$ cat src/rtl/axi_fft_master_pkg.sv
// Shared types and constants for the FFT subsystem AXI burst master.
package axi_fft_master_pkg;

    localparam int unsigned ADDR_WIDTH   = 12;
    localparam int unsigned LEN_WIDTH    = 8;
    localparam int unsigned SAMPLE_WIDTH = 16;
    localparam int unsigned STRB_WIDTH   = 2;

    localparam logic [1:0]            AXI_BURST_INCR = 2'b01;
    localparam logic [2:0]            AXI_SIZE_2B    = 3'b001;
    localparam logic [STRB_WIDTH-1:0] AXI_WSTRB_ALL  = STRB_WIDTH'(2'b11);

    typedef enum logic [2:0] {
        M_IDLE,
        M_AW,
        M_W,
        M_B,
        M_AR,
        M_R,
        M_DONE
    } master_state_e;

    // Beat counter increment that sticks at all-ones instead of wrapping.
    function automatic logic [LEN_WIDTH-1:0] sat_inc(input logic [LEN_WIDTH-1:0] v);
        return (v == {LEN_WIDTH{1'b1}}) ? v : v + LEN_WIDTH'(1);
    endfunction

endpackage

$ cat src/rtl/axi_fft_master.sv
// AXI4 initiator: writes one sample frame as an INCR burst, then reads the
// FFT results back with a single read burst and streams them to a sink.
module axi_fft_master
    import axi_fft_master_pkg::*;
#(
    parameter int unsigned DATA_WIDTH = 32,
    parameter int unsigned ID_W_WIDTH = 2,
    parameter int unsigned ID_R_WIDTH = 2,
    parameter int unsigned W_ID       = 0,
    parameter int unsigned R_ID       = 0
) (
    input  logic                    i_clk,
    input  logic                    i_rstn,
    input  logic                    i_START,
    input  logic [ADDR_WIDTH-1:0]   i_BASE_ADDR,
    input  logic [LEN_WIDTH-1:0]    i_LEN,
    input  logic [SAMPLE_WIDTH-1:0] i_SAMPLE,
    input  logic                    i_SAMPLE_VALID,
    output logic                    o_SAMPLE_READY,
    output logic [DATA_WIDTH-1:0]   o_RESULT,
    output logic                    o_RESULT_VALID,
    output logic                    o_RESULT_LAST,
    output logic                    o_BUSY,
    output logic                    o_DONE,
    output logic                    o_ERR,
    output logic [ADDR_WIDTH-1:0]   o_AWADDR,
    output logic [LEN_WIDTH-1:0]    o_AWLEN,
    output logic [2:0]              o_AWSIZE,
    output logic [1:0]              o_AWBURST,
    output logic [ID_W_WIDTH-1:0]   o_AWID,
    output logic                    o_AWVALID,
    input  logic                    i_AWREADY,
    output logic [SAMPLE_WIDTH-1:0] o_WDATA,
    output logic [STRB_WIDTH-1:0]   o_WSTRB,
    output logic                    o_WLAST,
    output logic                    o_WVALID,
    input  logic                    i_WREADY,
    input  logic                    i_BVALID,
    input  logic [ID_W_WIDTH-1:0]   i_BID,
    output logic                    o_BREADY,
    output logic [ADDR_WIDTH-1:0]   o_ARADDR,
    output logic [LEN_WIDTH-1:0]    o_ARLEN,
    output logic [2:0]              o_ARSIZE,
    output logic [1:0]              o_ARBURST,
    output logic [ID_R_WIDTH-1:0]   o_ARID,
    output logic                    o_ARVALID,
    input  logic                    i_ARREADY,
    input  logic [DATA_WIDTH-1:0]   i_RDATA,
    input  logic [ID_R_WIDTH-1:0]   i_RID,
    input  logic                    i_RVALID,
    input  logic                    i_RLAST,
    output logic                    o_RREADY
);

    master_state_e           state_q, state_d;
    logic [ADDR_WIDTH-1:0]   addr_q, addr_d;
    logic [LEN_WIDTH-1:0]    len_q, len_d;
    logic [LEN_WIDTH-1:0]    cnt_q, cnt_d;
    logic                    err_q, err_d;

    logic aw_hs, w_hs, b_hs, ar_hs, r_hs, cnt_at_len;

    assign aw_hs      = (state_q == M_AW) && i_AWREADY;
    assign w_hs       = (state_q == M_W)  && i_SAMPLE_VALID && i_WREADY;
    assign b_hs       = (state_q == M_B)  && i_BVALID;
    assign ar_hs      = (state_q == M_AR) && i_ARREADY;
    assign r_hs       = (state_q == M_R)  && i_RVALID;
    assign cnt_at_len = (cnt_q == len_q);

    always_ff @(posedge i_clk or negedge i_rstn) begin
        if (!i_rstn) begin
            state_q <= M_IDLE;
        end else begin
            state_q <= state_d;
        end
    end

    always_comb begin
        state_d = state_q;
        unique case (state_q)
            M_IDLE: if (i_START)            state_d = M_AW;
            M_AW:   if (aw_hs)              state_d = M_W;
            M_W:    if (w_hs && cnt_at_len) state_d = M_B;
            M_B:    if (b_hs)               state_d = M_AR;
            M_AR:   if (ar_hs)              state_d = M_R;
            M_R:    if (r_hs && i_RLAST)    state_d = M_DONE;
            M_DONE:                         state_d = M_IDLE;
            default:                        state_d = M_IDLE;
        endcase
    end

    always_ff @(posedge i_clk or negedge i_rstn) begin
        if (!i_rstn) begin
            addr_q <= '0;
            len_q  <= '0;
            cnt_q  <= '0;
            err_q  <= 1'b0;
        end else begin
            addr_q <= addr_d;
            len_q  <= len_d;
            cnt_q  <= cnt_d;
            err_q  <= err_d;
        end
    end

    // Burst parameters, beat counter and sticky protocol error.
    always_comb begin
        addr_d = addr_q;
        len_d  = len_q;
        cnt_d  = cnt_q;
        err_d  = err_q;
        unique case (state_q)
            M_IDLE: begin
                if (i_START) begin
                    addr_d = i_BASE_ADDR;
                    len_d  = i_LEN;
                    cnt_d  = '0;
                    err_d  = 1'b0;
                end
            end
            M_W: begin
                if (w_hs) cnt_d = sat_inc(cnt_q);
            end
            M_B: begin
                if (b_hs && (i_BID != ID_W_WIDTH'(W_ID))) err_d = 1'b1;
            end
            M_AR: begin
                if (ar_hs) cnt_d = '0;
            end
            M_R: begin
                if (r_hs) begin
                    cnt_d = sat_inc(cnt_q);
                    if (i_RID != ID_R_WIDTH'(R_ID)) err_d = 1'b1;
                    if (i_RLAST && !cnt_at_len)     err_d = 1'b1;
                    // Beat at or beyond the final index that is not flagged last.
                    if (!i_RLAST && (cnt_q >= len_q)) err_d = 1'b1;
                end
            end
            default: ;
        endcase
    end

    // Channel outputs; W and R payloads pass straight through in their phase.
    always_comb begin
        o_SAMPLE_READY = 1'b0;
        o_RESULT       = '0;
        o_RESULT_VALID = 1'b0;
        o_RESULT_LAST  = 1'b0;
        o_BUSY         = (state_q != M_IDLE);
        o_DONE         = (state_q == M_DONE);
        o_ERR          = err_q;
        o_AWADDR       = addr_q;
        o_AWLEN        = len_q;
        o_AWSIZE       = '0;
        o_AWBURST      = '0;
        o_AWID         = ID_W_WIDTH'(W_ID);
        o_AWVALID      = 1'b0;
        o_WDATA        = '0;
        o_WSTRB        = '0;
        o_WLAST        = 1'b0;
        o_WVALID       = 1'b0;
        o_BREADY       = 1'b0;
        o_ARADDR       = addr_q;
        o_ARLEN        = len_q;
        o_ARSIZE       = '0;
        o_ARBURST      = '0;
        o_ARID         = ID_R_WIDTH'(R_ID);
        o_ARVALID      = 1'b0;
        o_RREADY       = 1'b0;

        if (state_q != M_IDLE) begin
            o_AWSIZE  = AXI_SIZE_2B;
            o_AWBURST = AXI_BURST_INCR;
            o_ARSIZE  = AXI_SIZE_2B;
            o_ARBURST = AXI_BURST_INCR;
            o_WSTRB   = AXI_WSTRB_ALL;
        end

        unique case (state_q)
            M_AW: o_AWVALID = 1'b1;
            M_W: begin
                o_WVALID       = i_SAMPLE_VALID;
                o_WDATA        = i_SAMPLE;
                o_SAMPLE_READY = i_WREADY;
                o_WLAST        = cnt_at_len && i_SAMPLE_VALID;
            end
            M_B:  o_BREADY  = 1'b1;
            M_AR: o_ARVALID = 1'b1;
            M_R: begin
                o_RREADY       = 1'b1;
                o_RESULT       = i_RDATA;
                o_RESULT_VALID = i_RVALID;
                o_RESULT_LAST  = i_RVALID && i_RLAST;
            end
            default: ;
        endcase
    end

endmodule
$ cat config.mk
export PLATFORM = ihp-sg13g2
export DESIGN_NAME = axi_fft_master
export DESIGN_NICKNAME = d
export VERILOG_FILES = /design/src/rtl/axi_fft_master_pkg.sv /design/src/rtl/axi_fft_master.sv
export SDC_FILE = /design/constraint.sdc
export NUM_CORES = 1
export LEC_CHECK = 0
export ABC_AREA = 0
export BUFFER_PORTS_ARGS = -buffer_cell sg13g2_buf_4
export CAP_MARGIN = 15
export CORE_UTILIZATION = 43
export CTS_BUF_LIST = sg13g2_buf_2 sg13g2_buf_4 sg13g2_buf_8
export DETAILED_ROUTE_END_ITERATION = 16
export PLACE_DENSITY = 0.8
export SKIP_LAST_GASP = 1
export SYNTH_ARGS = -nofsm -noshare
export SYNTH_HDL_FRONTEND = slang
export SYNTH_SLANG_ARGS = --single-unit
$ cat constraint.sdc
create_clock -name i_clk -period 1.3 [get_ports i_clk]
set_input_delay 0.065 -clock i_clk [delete_from_list [all_inputs] [get_ports i_clk]]
set_output_delay 0.065 -clock i_clk [all_outputs]
set_load 0.1 [all_outputs]
==> results.cfg, run 1 <==
[outcome]
status = finished with violations
violations = setup timing

[timing]
worst_slack_ns = -0.00269
hold_viol_final = 0
fin_crit_sh_pct = 100
skew_ns = 0.00335
finalSetupViolations = 1
final.min_clock_period_ns = 1.30
clock.fmax_mhz = 768
worstMarginPinSlew_ns = 0.235
timing.hold.ws_ns = 0.0290
drv_fanout = 0
rsz0062_at_grt = true
max_slew_margin_pct = 90.6
drv_slew = 0

[clock_tree]
clockBufferDepth = 2
cts_hold_buf = 0
clkTransAtPathRegs_ns = 0.04
worstSkewPairLatency_ns = 0.22
cts_tree = done
cts_made_buffers = 9
htree_levels = 3
cts-root-buf = buf_4
clock_sinks = 32

[flow_run]
maxCapViolCount = 0

[worst_setup_path]
cpPeakStageDelay_ns = 0.24
worstPathCellList = nand2b_1 -> nand4_1 -> nor4_2 -> and2_2 -> buf_16
required_ns = 1.24
cp_slowest_cell = nand4_1
cp_max_fo = 4
cp.arrival_ns = 1.24
cp-end-kind = output pin
critPathLaunchType = flip-flop
worstSetupPathType = flip-flop to output pin

[placement]
portBuffers = 187
place.gp.congestion = 0.580
hpwl_um = 12000
preCtsSetupSlack_ns = 0.110
placed_area_sq_um = 6560

[detailed_routing]
drt.antenna.violating_nets = 0
num_vias = 2579
totalWireLength_um = 14500
dr.pass1.iters = 4
dr_wl_metal4_um = 365
metal2_length_um = 9650
drtIter0Drc = 165
dr_wl_metal3_um = 4490
drc = 0
wl_per_cell_um = 30.8
vias_per_cell = 5.48

[floorplan]
die_x_um = 131
taps = 0
die-area_sq_um = 17200
initial_core_util_pct = 43.9
rows = 25
core_sq_um = 9030
die-height_um = 131
ios = 198

[grt]
antenna_found_initial = 0
grt.total_usage_pct = 10.8
grt_pass1_wl_um = 19900
grt_remaining_overflow = 0
grt_max_degree = 9
first_global_vias = 2504

[cells_and_area]
final_cell_area_sq_um = 7080
syn_to_final_growth_pct = 78.4
antenna_cells = 0
layout-drive-gt1-share_pct = 49.0
final_nets = 555

[yosys]
synth_area_per_cell_sq_um = 14.5
yosysSeqAreaShare_pct = 39.5
synth_cells = 274
yosysMostFrequentCell = and2_1
synthTopCellsByCount = 61 x and2_1, 43 x buf_1, 32 x dfrbpq_1
syn-cell-area_sq_um = 3970
ys.flop_type = dfrbpq_1
synth_largest_area_cell = dfrbpq_1
yosysTopAreaCellShare_pct = 39.5
yosys_warnings = 1
synth_area_leaders = dfrbpq_1 40%, and2_1 14%, mux2_1 9.6%, buf_1 7.9%, nand2b_1 3.7%
post_synth_num_cell_types = 32
ys_ff_latch = 32

[pwr]
p_leak_nw = 198
ir_worst_vdd_v = 0.0182
power_density_nw_per_um2 = 1370

[hold_path]
hp-class = input port to asynchronous set/reset pin
-- report_power, final --
| part | total [mW] | switching, mW | internal (mW) |
|---|---|---|---|
| logic | 6.86 | 4.86 | 2.00 |
| registers | 2.31 | 0.317 | 1.99 |
| clock network | 0.488 | 0.235 | 0.253 |
-- stage by stage --
step           TNS (ns)  instances  power, mW  utilization (%)
2_1_floorplan    -0.693        283       7.19                -
6_report       -0.00269        471       9.66             78.4
3_5_place_dp          0        449       8.87             72.7
3_3_place_gp          0        449       8.78             72.7
5_1_grt          -0.196        471       9.97             78.4
4_1_cts               0        460       9.38             74.5
-- worst paths after layout --
kind / startpoint / to / slack [ns] / cells past startpoint
worst min register to register: o_ARADDR[5] / o_ARADDR[5] / 0.33 / 1
min in group i_clk: i_LEN[0] / o_ARLEN[0] / 0.03 / 2
worst max register to register: cnt_q[7] / state_q[0] / 0.08 / 6
max in group asynchronous: i_rstn / o_ARADDR[2] / 0.88 / 3
worst max-delay path: cnt_q[7] / o_WLAST / -0.003 / 5
worst min-delay path: i_rstn / o_ARADDR[10] / 0.03 / 1
-- area by class of cell --
cell class	count	area, sq um
repair buffers	228	3270
multi-input cells	184	1960
fillers	412	1950
flip-flops and latches	32	1600
clock buffers	9	131
tie cells	10	72.6
inverters	8	45.4
-- critical path, delay by kind of cell (launching register included) --
| kind | cells | cell delay (ns) |
|---|---|---|
| buffers and inverters | 1 | 0.10 |
| flip-flops | 1 | 0.20 |
| AND/OR/NAND/NOR | 4 | 0.71 |
-- layer usage --
| metal | track usage (%) | vias to the layer above | part of all wire, % |
|---|---|---|---|
| Metal1 | - | 1278 | - |
| Metal2 | 33.5 | 1228 | 66 |
| Metal3 | 12.6 | 71 | 31 |
| Metal4 | 0.0551 | 2 | 2.5 |
| Metal5 | 0 | - | 0.021 |
-- kinds of logic (layout without fill, tap and decap cells) --
kind of cell	after synthesis	in the layout	synth area share (%)
mux	21	21	9.61
buf+inv	57	245	11.1
compound gates	35	35	9.01
simple gates	125	125	29.5
flops	32	32	39.5
other cells	1	10	0.183
xor+xnor	3	3	1.10
-- layout by cell type, fill, tap and decap left out, types with 9 or more instances in the layout --
cell type,synthesis,routed
o21ai_1,14,14
dfrbpq_1,32,16
buf_4,0,176
nand2b_1,16,16
mux2_1,21,21
dfrbpq_2,0,16
and2_1,61,59
buf_8,2,22
tielo,1,10
buf_1,43,33
nand2_1,11,10
a21oi_1,9,9
-- what timing repair did --
action	4_1_cts	5_1_grt
endpoints found under the hold margin	0	0
pin swaps	3	7
setup endpoints to repair	24	41
gates resized for setup	3	44
setup buffers	2	11
-- state kept, by name, indices dropped and copies added (netlist names) --
register  count
o_ARADDR     12
cnt_q         8
o_ARLEN       8
state_q       3
o_ERR         1
No activity file was read; power rests on OpenSTA's default activity.
==> run 2: changes to the inputs <==
- HOLD_SLACK_MARGIN: unset -> 0.1
==> run 2 against run 1 <==
Against the previous run: non-clock buffer count rose by 20; first-iteration DRC count rose by 27%; the flow now finishes without violations; critical endpoint unchanged; worst setup slack improved by 0.028 ns.
==> results.cfg, run 2 (synthesized netlist as in run 1, its figures left out) <==
[outcome]
status = complete, no violations

[pwr]
p_leak_nw = 190
ir_worst_vdd_v = 0.0103
power_density_nw_per_um2 = 1310
power_mw = 9.70

[timing]
hold_viol_final = 0
worstMarginPinSlew_ns = 0.262
drv_fanout = 0
drv_slew = 0
final.min_clock_period_ns = 1.27
fin_crit_sh_pct = 98.0
max_slew_margin_pct = 89.5
finalSetupViolations = 0
timing.hold.ws_ns = 0.121
rsz0062_at_grt = true
skew_ns = 0.00335
clock.fmax_mhz = 785

[grt]
grt_pass1_wl_um = 21200
antenna_found_initial = 0
grt_max_degree = 9
first_global_vias = 2621
grt.total_usage_pct = 11.5
grt_remaining_overflow = 0

[cells_and_area]
antenna_cells = 0
syn_to_final_growth_pct = 87.0
final_cell_area_sq_um = 7420
final_cell_mix = 175 x buf_4, 59 x and2_1, 30 x buf_1
largest_register_ff_count = 12
layoutNonFillerInstCount = 491
post-route-util_pct = 82.2
layout-drive-gt1-share_pct = 47.3
layout_commonest_cell = buf_4
final_nets = 575

[floorplan]
ios = 198
taps = 0
core_sq_um = 9030
die_x_um = 131
die-height_um = 131
initial_core_util_pct = 43.9
die-area_sq_um = 17200
rows = 25

[worst_setup_path]
cp_max_fo = 4
cp.arrival_ns = 1.21
required_ns = 1.24
cp-end-kind = output pin
critPathLaunchType = flip-flop
worstSetupPathType = flip-flop to output pin
rrSetupSlack_ns = 0.08

[detailed_routing]
wl_per_cell_um = 30.9
vias_per_cell = 5.46
dr.pass1.iters = 4
num_vias = 2681
totalWireLength_um = 15200
drt.antenna.violating_nets = 0
drtIter0Drc = 210
drc = 0

[placement]
hpwl_um = 12000
dp_cells = 449
place.gp.congestion = 0.580
placed_area_sq_um = 6560
portBuffers = 187

[clock_tree]
cts_made_buffers = 9
clockBufferDepth = 2
cts-root-buf = buf_4
cts_tree = done
clkTransAtPathRegs_ns = 0.04
htree_levels = 3
worstSkewPairLatency_ns = 0.22
clock_sinks = 32

[flow_run]
maxCapViolCount = 0

[hold_path]
hp-class = input port to flip-flop
-- run 2: cell types whose count changed in the layout (fill, tap and decap cells not counted) --
cell	change
buf_1	-3
buf_2	+2
buf_4	-1
dlygate4sd3_1	+22
-- run 2: stage by stage --
step                setup slack, ns  setup TNS (ns)
detailed placement            0.110               0
global placement              0.156               0
finish                       0.0256               0
CTS                          0.0116               0
floorplan                   -0.0770          -0.693
global route                -0.0590          -0.183
-- run 2: area by class of cell --
cell class | instances | area [sq um]
flip-flops and latches | 32 | 1600
clock buffers | 9 | 131
repair buffers | 248 | 3610
inverters | 8 | 45.4
multi-input cells | 184 | 1960
fillers | 365 | 1610
tie cells | 10 | 72.6
-- run 2: worst paths after layout --
| kind | depth (start not counted) | end | startpoint |
|---|---|---|---|
| min | 3 | state_q[1] | i_RLAST |
| min reg2reg | 1 | o_ARADDR[5] | o_ARADDR[5] |
| max in group asynchronous | 4 | o_ARADDR[2] | i_rstn |
| max | 5 | o_WLAST | o_ARLEN[2] |
| max reg2reg | 6 | cnt_q[7] | cnt_q[2] |
| min in group asynchronous | 2 | o_ARADDR[10] | i_rstn |
-- run 2: repair_timing --
action,in CTS,in global routing
setup endpoints to repair,24,42
resized for setup,3,44
hold buffers,22,0
hold endpoints to repair,24,0
setup buffers,2,9
pin swaps,3,8
-- run 2: per-layer routing --
metal	GRT usage, %	vias to the layer above	wire length [um]
Metal5	0	-	20
Metal4	0	3	748
Metal3	13.0	103	4590
Metal2	36.4	1249	9830
Metal1	-	1326	-
-- run 2: critical path, cell delays in order (launching register included) --
cell	delay [ns]
dfrbpq_2	0.22
xnor2_1	0.13
nand3_1	0.13
nor4_2	0.23
and2_2	0.18
buf_16	0.10
-- run 2: report_power, final --
part	switching, mW	internal, mW
Sequential	0.324	1.99
Combinational	4.88	2.02
Clock	0.237	0.253
Total	5.44	4.26
==> run 3: changes to the inputs <==
--- a/config.mk
+++ b/config.mk
@@ -10,5 +10,5 @@
 export CAP_MARGIN = 15
 export CORE_UTILIZATION = 43
-export CTS_BUF_LIST = sg13g2_buf_2 sg13g2_buf_4 sg13g2_buf_8
+export CTS_BUF_LIST = sg13g2_buf_4 sg13g2_buf_8
 export DETAILED_ROUTE_END_ITERATION = 16
 export HOLD_SLACK_MARGIN = 0.1
==> constraint.sdc (replaced) <==
create_clock -name i_clk -period 1.3 [get_ports i_clk]
set_input_delay 0.065 -clock i_clk [delete_from_list [all_inputs] [get_ports i_clk]]
set_output_delay 0.065 -clock i_clk [all_outputs]
set_load 0.05 [all_outputs]
==> run 3 against run 2 <==
Against the previous run: cell count down 1.6%; clock power up 2%; first-iteration DRC count down 29%; fmax up 2.4%; hold slack better by 0.012 ns; via count down 2.6%; clock skew up 0.0061 ns; critical path depth unchanged; highest routed layer is now Metal4.
==> results.cfg, run 3 (synthesized netlist as in run 1, its figures left out) <==
[outcome]
status = complete, no violations

[cells_and_area]
final_nets = 567
layout_commonest_cell = buf_4
syn_to_final_growth_pct = 78.9
antenna_cells = 0
final_cell_mix = 196 x buf_4, 61 x and2_1, 23 x dfrbpq_1, 23 x buf_1, 22 x dlygate4sd3_1
fill_cells = 377
layout-drive-gt1-share_pct = 45.8
final_cell_area_sq_um = 7100
post-route-util_pct = 78.6
largest_register_ff_count = 12
layoutNonFillerInstCount = 483

[placement]
dp_cells = 446
placed_area_sq_um = 6540
place.gp.congestion = 0.603
hpwl_um = 11500
preCtsSetupSlack_ns = 0.0978
portBuffers = 187

[worst_setup_path]
cp-startpoint = o_ARLEN[2]
critPathLaunchType = flip-flop
cpPeakStageDelay_ns = 0.22
r2r-start = cnt_q[2]
crit_family = simple AND/OR/NAND/NOR gates
r2r-end = cnt_q[1]
reg2regPathDepth = 6
cp_slowest_cell = dfrbpq_2
cp_max_fo = 5
worstSetupPathType = flip-flop to output pin
cp.arrival_ns = 1.18
rrSetupSlack_ns = 0.09
cp_num_buf_inv = 1
path_depth = 5
endpoint = o_WLAST
worstPathCellList = xnor2_1 -> nand3_1 -> nor4_2 -> and2_1 -> buf_4
cp-end-kind = output pin
required_ns = 1.24

[floorplan]
initial_core_util_pct = 43.9
die-height_um = 131
ios = 198
rows = 25
core_sq_um = 9030
taps = 0
die-area_sq_um = 17200
die_x_um = 131

[pwr]
pwr-share-seq_pct = 30.7
clockPowerShare_pct = 6.6
swShare_pct = 46.0
p_leak_nw = 200
internal_power_mw = 4.07
p_sw_mw = 3.46
ir_worst_vdd_v = 0.00940
pwr-share-comb_pct = 62.7
power_density_nw_per_um2 = 1060

[timing]
rsz0062_at_grt = true
hold_viol_final = 0
fin_crit_sh_pct = 95.7
drv_slew = 0
finalSetupViolations = 0
drv_fanout = 0
clock.fmax_mhz = 804
skew_ns = 0.00944
worst_slack_ns = 0.0557
max_slew_margin_pct = 89.3
worstMarginPinSlew_ns = 0.269
setup_tns_ns = 0
final.min_clock_period_ns = 1.24

[grt]
antenna_found_initial = 0
grt_max_degree = 9
grt.total_usage_pct = 11.2
grt_remaining_overflow = 0
first_global_vias = 2631
grt_pass1_wl_um = 20700

[clock_tree]
clkTransAtPathRegs_ns = 0.04
worstSkewPairLatency_ns = 0.22
cts-root-buf = buf_4
htree_levels = 3
clock_sinks = 32
cts_tree = done
clockBufferDepth = 2
cts_made_buffers = 9

[detailed_routing]
drtIter0Drc = 150
metal2_length_um = 9270
dr_wl_metal4_um = 522
drt.antenna.violating_nets = 0
wl_per_cell_um = 29.8
num_vias = 2612
dr.pass1.iters = 4
vias_per_cell = 5.41
totalWireLength_um = 14400
dr_wl_metal3_um = 4620
drc = 0

[hold_path]
hp-class = input port to flip-flop

[flow_run]
maxCapViolCount = 0
[run 3: cell types whose count changed in the layout (fill, tap and decap cells not counted), moves of 2 or more]
cell / change
and2_1: +2
dfrbpq_1: +7
buf_8: -22
buf_4: +21
buf_1: -7
and2_2: -2
dfrbpq_2: -7
[run 3: timing repair]
action	CTS	global route
setup buffers	1	5
setup endpoints to repair	26	38
hold endpoints to repair	25	0
pin swaps	1	6
hold buffers	22	0
resized for setup	3	12
[run 3: how the worst min path moves through the flow]
stage | to | cells after the start | from
global placement | o_ARLEN[5] | 2 | i_LEN[5]
floorplan | cnt_q[0] | 0 | i_rstn
finish | state_q[1] | 3 | i_RLAST
CTS | state_q[1] | 3 | i_RLAST
detailed placement | o_ARLEN[7] | 2 | i_LEN[7]
global route | state_q[1] | 3 | i_RLAST
[run 3: layout make-up]
cell class	count	area, sq um	area share [%]
clock buffer	9	131	1.84
inverter	8	45.4	0.639
tie	10	72.6	1.02
multi-input combinational	184	1950	27.5
timing repair buffer	240	3310	46.7
sequential	32	1580	22.3
[run 3: layer usage]
| metal | GRT usage (%) | up-vias | part of all wire (%) |
|---|---|---|---|
| Metal1 | - | 1305 | - |
| Metal2 | 33.9 | 1236 | 64 |
| Metal3 | 13.1 | 71 | 32 |
| Metal4 | 0.634 | 0 | 3.6 |
| Metal5 | 0 | - | 0 |
[run 3: power by group through the flow]
stage	clock, mW	combinational (mW)	sequential [mW]
2_1_floorplan	0	2.56	2.70
3_3_place_gp	0	4.55	2.27
3_5_place_dp	0	4.61	2.28
4_1_cts	0.488	4.67	2.27
5_1_grt	0.542	4.93	2.35
6_report	0.500	4.72	2.31
[run 3: stage by stage]
| stage | hold WS (ns) | total power [mW] |
|---|---|---|
| 5_1_grt | 0.152 | 7.83 |
| 2_1_floorplan | 0.162 | 5.26 |
| 3_5_place_dp | 0.261 | 6.89 |
| 4_1_cts | 0.123 | 7.44 |
| 6_report | 0.134 | 7.53 |
| 3_3_place_gp | 0.259 | 6.82 |
[run 3: worst min-delay path, cell delays in order]
cell,delay [ns]
buf_4,0.07
a22oi_1,0.10
o21ai_1,0.08
